==> src/rtl/branch_unit.sv <==
// rtl/branch_unit.sv - decode-stage BEQ resolver: waits out operand hazards, then releases the stall and redirects fetch.
// Optional saturating branch/taken statistics counters are built when BRANCH_STATS_EN is defined.
module branch_unit (
  input  logic        clk,
  input  logic        rst,
  input  logic        stall_i,
  input  logic        branch_i,
  input  logic        hazard_i,
  input  logic [31:0] rd1_i,
  input  logic [31:0] rd2_i,
  input  logic [31:0] imm_i,
  input  logic [31:0] pc_plus_4_i,
  output logic        resume_o,
  output logic        redirect_valid_o,
  output logic [31:0] redirect_pc_o,
  output logic        flush_o,
  output logic        timeout_o,
  output logic [15:0] branch_count_o,
  output logic [15:0] taken_count_o
);

  typedef enum logic [1:0] {IDLE, WAIT_OPS, RESOLVE, RELEASE} state_t;

  state_t      state, state_nxt;
  logic [31:0] rd1_q, rd2_q, pc_q, target_q;
  logic [29:0] imm_q;
  logic [3:0]  wait_q;
  logic        taken_q, tmo_q, released_q;
  logic        capture, recapture, inc_wait, set_tmo, resolve;
  logic        in_release;

  // The branch offset is in words, so its top two bits fall off the <<2.
  logic unused_imm_bits;
  assign unused_imm_bits = &{1'b0, imm_i[31:30]};

  always_comb begin
    state_nxt = state;
    capture   = 1'b0;
    recapture = 1'b0;
    inc_wait  = 1'b0;
    set_tmo   = 1'b0;
    resolve   = 1'b0;
    case (state)
      IDLE: begin
        // released_q masks the stall decode is still dropping after RELEASE.
        if (stall_i && branch_i && !released_q) begin
          capture   = 1'b1;
          state_nxt = WAIT_OPS;
        end
      end
      WAIT_OPS: begin
        if (!stall_i) begin
          state_nxt = IDLE;
        end else begin
          recapture = 1'b1;
          if (!hazard_i) begin
            state_nxt = RESOLVE;
          end else if (wait_q == 4'hF) begin
            set_tmo   = 1'b1;
            state_nxt = RESOLVE;
          end else begin
            inc_wait = 1'b1;
          end
        end
      end
      RESOLVE: begin
        if (!stall_i) begin
          state_nxt = IDLE;
        end else begin
          resolve   = 1'b1;
          state_nxt = RELEASE;
        end
      end
      RELEASE: state_nxt = IDLE;
      default: state_nxt = IDLE;
    endcase
  end

  always_ff @(posedge clk or negedge rst) begin
    if (!rst) begin
      state      <= IDLE;
      rd1_q      <= '0;
      rd2_q      <= '0;
      imm_q      <= '0;
      pc_q       <= '0;
      target_q   <= '0;
      wait_q     <= '0;
      taken_q    <= 1'b0;
      tmo_q      <= 1'b0;
      released_q <= 1'b0;
    end else begin
      state      <= state_nxt;
      released_q <= (state == RELEASE);
      if (capture) begin
        rd1_q  <= rd1_i;
        rd2_q  <= rd2_i;
        imm_q  <= imm_i[29:0];
        pc_q   <= pc_plus_4_i;
        wait_q <= '0;
        tmo_q  <= 1'b0;
      end
      if (recapture) begin
        rd1_q <= rd1_i;
        rd2_q <= rd2_i;
      end
      if (inc_wait) wait_q <= wait_q + 4'd1;
      if (set_tmo)  tmo_q  <= 1'b1;
      if (resolve) begin
        taken_q  <= (rd1_q == rd2_q);
        target_q <= pc_q + {imm_q, 2'b00};
      end
    end
  end

  assign in_release       = (state == RELEASE);
  assign resume_o         = in_release;
  assign redirect_valid_o = in_release && taken_q;
  assign flush_o          = in_release && taken_q;
  assign redirect_pc_o    = (in_release && taken_q) ? target_q : 32'd0;
  assign timeout_o        = in_release && tmo_q;

`ifdef BRANCH_STATS_EN
  logic [15:0] br_cnt_q, tk_cnt_q;

  always_ff @(posedge clk or negedge rst) begin
    if (!rst) begin
      br_cnt_q <= '0;
      tk_cnt_q <= '0;
    end else if (in_release) begin
      if (br_cnt_q != 16'hFFFF)            br_cnt_q <= br_cnt_q + 16'd1;
      if (taken_q && tk_cnt_q != 16'hFFFF) tk_cnt_q <= tk_cnt_q + 16'd1;
    end
  end

  assign branch_count_o = br_cnt_q;
  assign taken_count_o  = tk_cnt_q;
`else
  assign branch_count_o = 16'd0;
  assign taken_count_o  = 16'd0;
`endif

endmodule

==> config.mk <==
export PLATFORM = asap7
export DESIGN_NAME = branch_unit
export DESIGN_NICKNAME = d
export VERILOG_FILES = /design/src/rtl/branch_unit.sv
export SDC_FILE = /design/constraint.sdc
export NUM_CORES = 1
export LEC_CHECK = 0
export CAP_MARGIN = 20
export CORE_AREA = 1.2 1.2 22.2 22.4
export CORNER = TC
export DETAILED_ROUTE_END_ITERATION = 8
export DIE_AREA = 0 0 23.4 23.6
export DONT_BUFFER_PORTS = 1
export SLEW_MARGIN = 20
export SYNTH_ARGS = -nofsm -noshare
export SYNTH_HDL_FRONTEND = slang
export SYNTH_SLANG_ARGS = --single-unit
==> constraint.sdc <==
# times in ps, capacitances in fF
create_clock -name clk -period 759 [get_ports clk]
set_clock_uncertainty 10 [all_clocks]
set_input_delay 151.8 -clock clk [delete_from_list [all_inputs] [get_ports clk]]
set_output_delay 151.8 -clock clk [all_outputs]
set_load 3 [all_outputs]
==> flow_summary_export.csv, run 1 <==
group,metric,value,unit
outcome,status,"finished clean",
place,placed_area,151,um^2
clock_tree,cts_inserted_buffers,17,
floorplan,rows,77,
sta,rsz0062_at_grt,"false",
yosys,synth_cells,966,
yosys,synth_warnings,1,
detailed_routing,via_per_inst,6.86,
clock_tree,cts_root_buf,"BUFx4",
power,clkPwrFrac,13.6,%
detailed_routing,drt_iter0_drc,204,
yosys,ys_top_cells_by_area,"DFFASRHQNx1 (44%), NOR2x1 (10%), AO21x1 (8.7%)",
critical_path,critPathArrivalTime,394,ps
clock_tree,cts_max_path_buffers,2,
yosys,synthDistinctLibCells,46,
finish,design_area,157,um^2
yosys,synth_top_flop_cell,"DFFASRHQNx1",
global_route,grt_pass1_wl,4650,um
finish,area_growth,9.87,%
power,power.internal,1.00,mW
sta,setup_violations,0,
clock_tree,cts_max_level,4,
power,p_sw,0.655,mW
clock_tree,clkTransAtPathRegs,18,ps
sta,min_period,556,ps
yosys,syn_avg_cell_area,0.148,um^2
clock_tree,post_cts_resized,0,
place,port-buffer-count,0,
detailed_routing,drt-pass1-iter-count,4,
power,vdd_drop_max,0.00247,V
power,p_sw_share,39.5,%
floorplan,pin_count,201,
finish,final_util,36.1,%
min_path,worst_hold_path_type,"in2async",
finish,n_antenna_cell,0,
detailed_routing,wl_per_cell,2.40,um
power,seqPwrFrac,35.1,%
sta,fmax,1800,MHz
finish,fin_nets,1244,
detailed_routing,antenna_left,0,
finish,multi_input_area,72.8,um^2
yosys,netlist_top_cells_count,"DFFASRHQNx1 (167), NOR2x1 (167), AO21x1 (143), BUFx2 (73), XOR2x2 (64)",
floorplan,start_util,32.9,%
detailed_routing,postRouteWirelength,3060,um
sta,tightest_slew,238,ps
yosys,synth_top_cell_area_share,44.2,%
critical_path,cp_max_fo,19,
power,powerDensity,10500,nW/um^2
sta,hold_violations,0,
sta,worst_hold_slack,25.5,ps
clock_tree,cts_tree,"done",
global_route,grt_max_degree,168,
critical_path,end_kind,"output port",
yosys,ys_seq_elements,167,
sta,slew_violations,0,
detailed_routing,drc_errors,0,
floorplan,die_x,23.4,um
detailed_routing,num_vias,8758,
power,p_leak,97.7,nW
sta,finalSetupTns,0,ps
place,place_congestion,0.536,
clock_tree,cts-hold-fix-buffers,0,
floorplan,dieArea,552,um^2
sta,min_period_over_period,73.2,%
yosys,synth_area,143,um^2
critical_path,crit_type,"reg2out",
yosys,async_flop_share,100,%
floorplan,fp.dieH,23.6,um
finish,drive_gt1_share,22.7,%
flow_run,cap_violations,0,
clock_tree,clk_latency,91,ps
global_route,grt_usage,6.78,%
floorplan,core_area,436,um^2
yosys,synth_top_area_cell,"DFFASRHQNx1",
clock_tree,clkSinkCount,167,
clock_tree,cts_setup_buffers,0,
critical_path,startpoint_type,"flop",
finish,seqCellArea,63.3,um^2
finish,n_fill_cell,2102,
critical_path,crit_required,597,ps
place,dpl.hpwl,2320,um
global_route,grt_pass1_vias,8209,
yosys,ys_seq_area_share,44.2,%
sta,slew_headroom,25.5,%
power,pwr-share-comb,51.2,%
global_route,grt_overflow_total,0,
## stage by stage
stage	instances	setup WS, ps	power (mW)
floorplan	1163	362	1.36
CTS	1276	195	1.66
finish	1277	203	1.66
detailed placement	1244	281	1.44
global placement	1244	284	1.43
global route	1277	178	1.73
## path summary, 6_finish.rpt
kind / endpoint / from / slack, ps / cells past startpoint
min reg2reg: tmo_q$_DFFE_PN0P_ / tmo_q$_DFFE_PN0P_ / 47 / 1
max reg2reg: rd2_q[12]$_DFFE_PN0P_ / state[0]$_DFFE_PN0P_ / 324 / 5
min in group clk: tmo_q$_DFFE_PN0P_ / tmo_q$_DFFE_PN0P_ / 47 / 1
max in group asynchronous: pc_q[25]$_DFFE_PN0P_ / rst / 587 / 1
max: redirect_valid_o / state[0]$_DFFE_PN0P_ / 203 / 3
min: rd2_q[27]$_DFFE_PN0P_ / rst / 26 / 0
## power groups by stage
stage / clock [mW] / combinational (mW) / sequential [mW]
2_1_floorplan: 0 / 0.793 / 0.562
3_3_place_gp: 0 / 0.841 / 0.589
3_5_place_dp: 0 / 0.846 / 0.591
4_1_cts: 0.231 / 0.848 / 0.585
5_1_grt: 0.240 / 0.893 / 0.595
6_report: 0.226 / 0.850 / 0.583
## kinds of logic after synthesis
logic type	count (synthesis)	share of synthesized area (%)
XOR/XNOR	81	9.10
AO/OA/AOI/OAI	260	19.2
buffers and inverters	107	4.96
adder cells (fa/ha/maj)	17	1.61
other	2	0.0611
AND/OR/NAND/NOR	332	20.9
flip-flops	167	44.2
## worst max-delay path: stages, from the launching register on
cell         delay [ps]
DFFASRHQNx1          83
OR3x1               109
BUFx6f               59
INVx1                38
## flip-flops by register name, indices dropped and copies added (netlist names)
register,flops
taken_q,1
tmo_q,1
imm_q,30
state,2
pc_q,32
wait_q,4
target_q,32
rd1_q,32
released_q,1
rd2_q,32
## per-layer routing
metal	track usage, %	wire [um]	up-vias
M1	-	-	3325
M2	13.9	1140	4853
M3	11.7	1320	439
M4	4.09	349	137
M5	4.12	252	4
M6	0	0	0
M7	0	0	-
## placed cells by master (no fill, tap or decap), types with 16 or more instances in the layout
master,synthesis,routed
BUFx10,0,20
XOR2x2,64,64
INVx1,30,30
MAJx2,16,16
OAI21x1,19,19
OA21x2,39,39
AND2x2,34,34
AO21x1,143,142
OR2x2,21,21
NOR2x1,167,167
DFFASRHQNx1,167,167
TIELOx1,1,32
NAND2x1,54,54
TIEHIx1,1,167
## area by class of cell
cell class,count,share of cell area [%]
well taps,154,2.85
multi-input cells,690,46.2
clock buffers,19,2.40
clock inverters,13,1.24
flip-flops and latches,167,40.2
repair buffers,5,0.686
inverters,30,0.834
tie cells,199,5.53
Note: power is estimated with default switching activity, not from simulation.
==> run 2: changes to the inputs <==
==> constraint.sdc (replaced) <==
# times in ps, capacitances in fF
create_clock -name clk -period 570 [get_ports clk]
set_clock_uncertainty 10 [all_clocks]
set_input_delay 114 -clock clk [delete_from_list [all_inputs] [get_ports clk]]
set_output_delay 114 -clock clk [all_outputs]
set_load 3 [all_outputs]
==> run 2 against run 1 <==
  * Total power up 34%
  * Wire length down 0.23%
  * Die area unchanged
  * Clock-buffer cell count up 6
  * Register-to-register slack worse by 130 ps
  * Sequential power up 33%
  * Sequential share of layout area about the same
==> flow_summary_export.csv, run 2 (synthesis results as in run 1) <==
group,metric,value,unit
outcome,status,"finished clean",
finish,fin_nets,1250,
detailed_routing,postRouteWirelength,3050,um
place,port-buffer-count,0,
critical_path,slowest_stage,"OR3x1",
power,pwr-share-comb,51.2,%
critical_path,rr_startpoint,"imm_q[0]$_DFFE_PN0P_",
critical_path,max_stage_delay,101,ps
critical_path,end_kind,"output port",
detailed_routing,drc_errors,0,
clock_tree,clkTransAtPathRegs,17,ps
floorplan,core_area,436,um^2
clock_tree,cts_root_buf,"BUFx4",
floorplan,pin_count,201,
detailed_routing,drt_iter0_drc,182,
global_route,grt_pass1_wl,4600,um
clock_tree,cts_inserted_buffers,17,
sta,setup_violations,0,
finish,n_fill_cell,2027,
power,p_leak,98.4,nW
global_route,grt_overflow_total,0,
power,clkPwrFrac,13.9,%
global_route,grt_max_degree,72,
finish,drive_gt1_share,23.1,%
finish,area_growth,9.97,%
sta,rsz0062_at_grt,"false",
place,dpl.hpwl,2310,um
critical_path,startpoint_type,"flop",
finish,design_area,158,um^2
sta,hold_violations,0,
clock_tree,clk_latency,93,ps
critical_path,crit_type,"reg2out",
clock_tree,clkSinkCount,167,
critical_path,reg2reg_to,"target_q[22]$_DFFE_PN0P_",
power,p_sw,0.860,mW
critical_path,crit_chain,"OR3x1 > BUFx6f > NOR2x1",
finish,n_antenna_cell,0,
detailed_routing,num_vias,8768,
global_route,grt_usage,6.75,%
finish,stdcell_count,1283,
sta,finalSetupTns,0,ps
floorplan,rows,77,
place,dp_cells,1248,
detailed_routing,wl_per_cell,2.38,um
place,placed_area,152,um^2
clock_tree,cts_tree,"done",
critical_path,path_buf_inv,1,
detailed_routing,drt-pass1-iter-count,3,
sta,tightest_slew,209,ps
power,vdd_drop_max,0.00320,V
sta,min_period_over_period,86.6,%
detailed_routing,antenna_left,0,
sta,min_period,494,ps
power,powerDensity,14100,nW/um^2
sta,final.setup.worst_slack,76.4,ps
power,seqPwrFrac,35.0,%
clock_tree,cts_max_path_buffers,2,
sta,fmax,2030,MHz
critical_path,rr_worst_depth,9,
flow_run,cap_violations,0,
clock_tree,cts_max_level,4,
floorplan,dieArea,552,um^2
floorplan,die_x,23.4,um
power,p_sw_share,38.7,%
finish,most-common-layout-cells,"NOR2x1 (167), DFFASRHQNx1 (167), TIEHIx1 (167)",
sta,slew_headroom,34.7,%
critical_path,critPathArrivalTime,370,ps
floorplan,start_util,32.9,%
critical_path,crit_required,446,ps
global_route,grt_pass1_vias,8161,
power,power.internal,1.36,mW
place,place_congestion,0.550,
clock_tree,cts_setup_buffers,0,
clock_tree,cts-hold-fix-buffers,3,
critical_path,critPathTopFamily,"simple AND/OR/NAND/NOR gates",
critical_path,cp_max_fo,18,
place,dp_slack,168,ps
sta,slew_violations,0,
detailed_routing,via_per_inst,6.83,
floorplan,fp.dieH,23.6,um
critical_path,rrSetupSlack,189,ps
min_path,worst_hold_path_type,"in2async",
==> run 2: cell types whose count changed in the layout (fill, tap and decap cells not counted), sizes merged <==
cell | before | now
BUF | 24 | 36
INV | 40 | 36
CKINVDC | 3 | 1
==> run 2: stage by stage <==
step | power (mW) | util (%) | hold WS [ps]
after floorplan | 1.81 | - | 44.4
after global placement | 1.91 | 34.8 | 47.4
after detailed placement | 1.91 | 34.8 | 47.5
after CTS | 2.23 | 36.2 | 6.79
after global routing | 2.31 | 36.2 | 1.94
final | 2.22 | 36.2 | 9.69
==> run 2: layer usage <==
metal | vias to the layer above | global-route usage [%] | wire length, um | part of all wire (%)
M7 | - | 0 | 0 | 0
M3 | 432 | 11.5 | 1290 | 42
M2 | 4867 | 14.0 | 1150 | 38
M5 | 2 | 4.56 | 282 | 9.2
M1 | 3337 | - | - | -
M4 | 130 | 3.77 | 328 | 11
M6 | 0 | 0 | 0 | 0
==> run 2: power by group through the flow <==
| stage | Combinational [mW] | Sequential [mW] | Clock [mW] |
|---|---|---|---|
| 3_5_place_dp | 1.13 | 0.785 | 0 |
| 5_1_grt | 1.19 | 0.792 | 0.326 |
| 4_1_cts | 1.14 | 0.778 | 0.315 |
| 3_3_place_gp | 1.13 | 0.784 | 0 |
| 6_report | 1.14 | 0.776 | 0.307 |
| 2_1_floorplan | 1.06 | 0.749 | 0 |
==> run 2: worst max path at each step <==
stage                         start               end  slack (ps)  cells past startpoint
2_1_floorplan  state[0]$_DFFE_PN0P_  redirect_valid_o         211                      5
3_3_place_gp   state[0]$_DFFE_PN0P_  redirect_pc_o[6]         168                      3
3_5_place_dp   state[0]$_DFFE_PN0P_  redirect_pc_o[3]         168                      3
4_1_cts        state[0]$_DFFE_PN0P_  redirect_pc_o[3]          65                      3
5_1_grt        state[0]$_DFFE_PN0P_  redirect_pc_o[7]          53                      3
6_report       state[0]$_DFFE_PN0P_  redirect_pc_o[5]          76                      3
==> run 2: layout make-up <==
| class | count | area (um^2) | area share [%] |
|---|---|---|---|
| clock buffers | 25 | 4.65 | 2.95 |
| clock inverters | 7 | 0.875 | 0.555 |
| inverters | 30 | 1.31 | 0.833 |
| multi-input cells | 690 | 72.8 | 46.2 |
| flip-flops and latches | 167 | 63.3 | 40.2 |
| well taps | 154 | 4.49 | 2.85 |
| tie cells | 199 | 8.70 | 5.53 |
| repair buffers | 11 | 1.41 | 0.898 |
==> run 3: changes to the inputs <==
--- a/config.mk
+++ b/config.mk
@@ -5,12 +5,12 @@
 export SDC_FILE = /design/constraint.sdc
 export NUM_CORES = 1
 export LEC_CHECK = 0
+export BUFFER_PORTS_ARGS = -buffer_cell BUFx2_ASAP7_75t_R
 export CAP_MARGIN = 20
-export CORE_AREA = 1.2 1.2 22.2 22.4
+export CORE_AREA = 1.2 1.2 16.1 31
 export CORNER = TC
 export DETAILED_ROUTE_END_ITERATION = 8
-export DIE_AREA = 0 0 23.4 23.6
-export DONT_BUFFER_PORTS = 1
+export DIE_AREA = 0 0 17.3 32.2
 export SLEW_MARGIN = 20
 export SYNTH_ARGS = -nofsm -noshare
 export SYNTH_HDL_FRONTEND = slang
==> run 3 against run 2 <==
  * Wire length increased by 3.1%
  * Sequential power about the same
  * Non-clock buffer count increased by 165
  * First-iteration DRC count increased by 23%
  * Die area increased by 0.87%
  * Combinational power about the same
  * Clock-buffer cell count decreased by 8
  * Total power increased by 4.5%
  * Setup slack got worse by 18 ps
  * Via count increased by 6.0%
  * Critical path type unchanged
==> flow_summary_export.csv, run 3 (synthesis results as in run 1) <==
group,metric,value,unit
flow_run,cap_violations,0,
global_route,m4_usage,2.84,%
global_route,use_m3,14.8,%
detailed_routing,wl_per_cell,2.08,um
clock_tree,cts_max_path_buffers,2,
detailed_routing,drc_errors,0,
global_route,grt_overflow_total,0,
clock_tree,clkTransAtPathRegs,14,ps
min_path,worst_hold_path_type,"in2async",
global_route,grt_usage,6.90,%
floorplan,die_x,17.3,um
place,placed_area,166,um^2
power,clkPwrFrac,16.3,%
detailed_routing,via_per_inst,6.15,
power,power.internal,1.41,mW
sta,setup_violations,0,
sta,fmax,1950,MHz
finish,n_antenna_cell,0,
global_route,m2_usage,13.2,%
critical_path,startpoint_type,"flop",
sta,rsz0062_at_grt,"false",
detailed_routing,drt-pass1-iter-count,3,
sta,tightest_slew,207,ps
sta,hold_violations,0,
critical_path,crit_required,446,ps
clock_tree,cts_root_buf,"BUFx8",
power,p_sw,0.904,mW
clock_tree,cts_tree,"done",
critical_path,max_stage_delay,96,ps
clock_tree,cts-hold-fix-buffers,0,
global_route,grt_pass1_vias,8919,
power,pwr-share-comb,50.2,%
sta,slew_headroom,35.2,%
floorplan,dieArea,557,um^2
clock_tree,clk_latency,81,ps
finish,final_util,39.7,%
critical_path,slowest_stage,"OR3x1",
sta,finalSetupTns,0,ps
critical_path,cp_max_fo,18,
power,p_sw_share,39.0,%
power,powerDensity,13400,nW/um^2
floorplan,pin_count,201,
finish,fin_nets,1415,
global_route,grt_pass1_wl,4810,um
outcome,status,"finished clean",
critical_path,crit_type,"reg2out",
finish,area_growth,21.1,%
clock_tree,cts_max_level,4,
floorplan,rows,109,
clock_tree,cts_inserted_buffers,17,
sta,slew_violations,0,
sta,min_period,512,ps
clock_tree,cts_setup_buffers,0,
global_route,grt-busiest-layer,"M3",
detailed_routing,antenna_left,0,
sta,min_period_over_period,89.8,%
global_route,grt_max_degree,120,
critical_path,critPathTopFamily,"buffers and inverters",
finish,design_area,174,um^2
clock_tree,clkSinkCount,167,
detailed_routing,num_vias,9295,
floorplan,fp.dieH,32.2,um
place,port-buffer-count,166,
detailed_routing,postRouteWirelength,3150,um
power,p_leak,114,nW
floorplan,core_area,437,um^2
critical_path,critPathArrivalTime,388,ps
critical_path,end_kind,"output port",
power,seqPwrFrac,33.5,%
critical_path,path_buf_inv,3,
detailed_routing,drt_iter0_drc,223,
critical_path,crit_chain,"OR3x1 > BUFx3 > INVx1 > BUFx2",
finish,most-common-layout-cells,"NOR2x1 (167), DFFASRHQNx1 (167), TIEHIx1 (167)",
finish,drive_gt1_share,32.9,%
clock_tree,post_cts_resized,0,
place,dpl.hpwl,2510,um
floorplan,start_util,32.8,%
place,place_congestion,0.543,
power,vdd_drop_max,0.00362,V
-- run 3: changes by cell type in the layout (fill, tap and decap cells not counted), sizes merged --
cell,previous run,this run
BUF,36,193
CKINVDC,1,5
INV,36,40
-- run 3: path summary, 6_finish.rpt --
| kind | start | slack [ps] | end | depth (start not counted) |
|---|---|---|---|---|
| max | state[0]$_DFFE_PN0P_ | 58 | flush_o | 4 |
| min | rst | 38 | pc_q[4]$_DFFE_PN0P_ | 1 |
| max reg2reg | imm_q[0]$_DFFE_PN0P_ | 183 | target_q[22]$_DFFE_PN0P_ | 9 |
| min reg2reg | taken_q$_DFFE_PN0P_ | 47 | taken_q$_DFFE_PN0P_ | 1 |
| max in group asynchronous | rst | 352 | rd1_q[21]$_DFFE_PN0P_ | 2 |
| min in group clk | rd1_i[11] | 42 | rd1_q[11]$_DFFE_PN0P_ | 2 |
-- run 3: layout make-up --
class	count	area, um^2
repair buffers	176	13.3
inverters	30	1.31
clock buffers	17	5.31
multi-input cells	690	72.8
well taps	218	6.36
fillers	2155	264
clock inverters	15	2.48
flip-flops and latches	167	63.3
tie cells	199	8.70
-- run 3: stage by stage --
step                hold slack [ps]  setup slack (ps)  instances  total power, mW
finish                         38.1              58.4       1512             2.32
floorplan                      44.4               211       1163             1.81
global route                   36.2              40.2       1512             2.40
global placement               47.4               141       1480             1.94
detailed placement             47.4               139       1480             1.95
CTS                            37.7              50.9       1512             2.33
-- run 3: layer usage --
| layer | vias up | routed length (um) |
|---|---|---|
| M2 | 5159 | 1110 |
| M6 | 0 | 0 |
| M3 | 404 | 1640 |
| M4 | 66 | 266 |
| M5 | 0 | 136 |
| M1 | 3666 | - |
| M7 | - | 0 |
-- run 3: power groups by stage --
stage / logic (mW) / registers, mW / clock network [mW]
2_1_floorplan: 1.06 / 0.749 / 0
5_1_grt: 1.21 / 0.793 / 0.397
6_report: 1.16 / 0.777 / 0.378
3_3_place_gp: 1.16 / 0.782 / 0
3_5_place_dp: 1.16 / 0.786 / 0
4_1_cts: 1.17 / 0.780 / 0.384
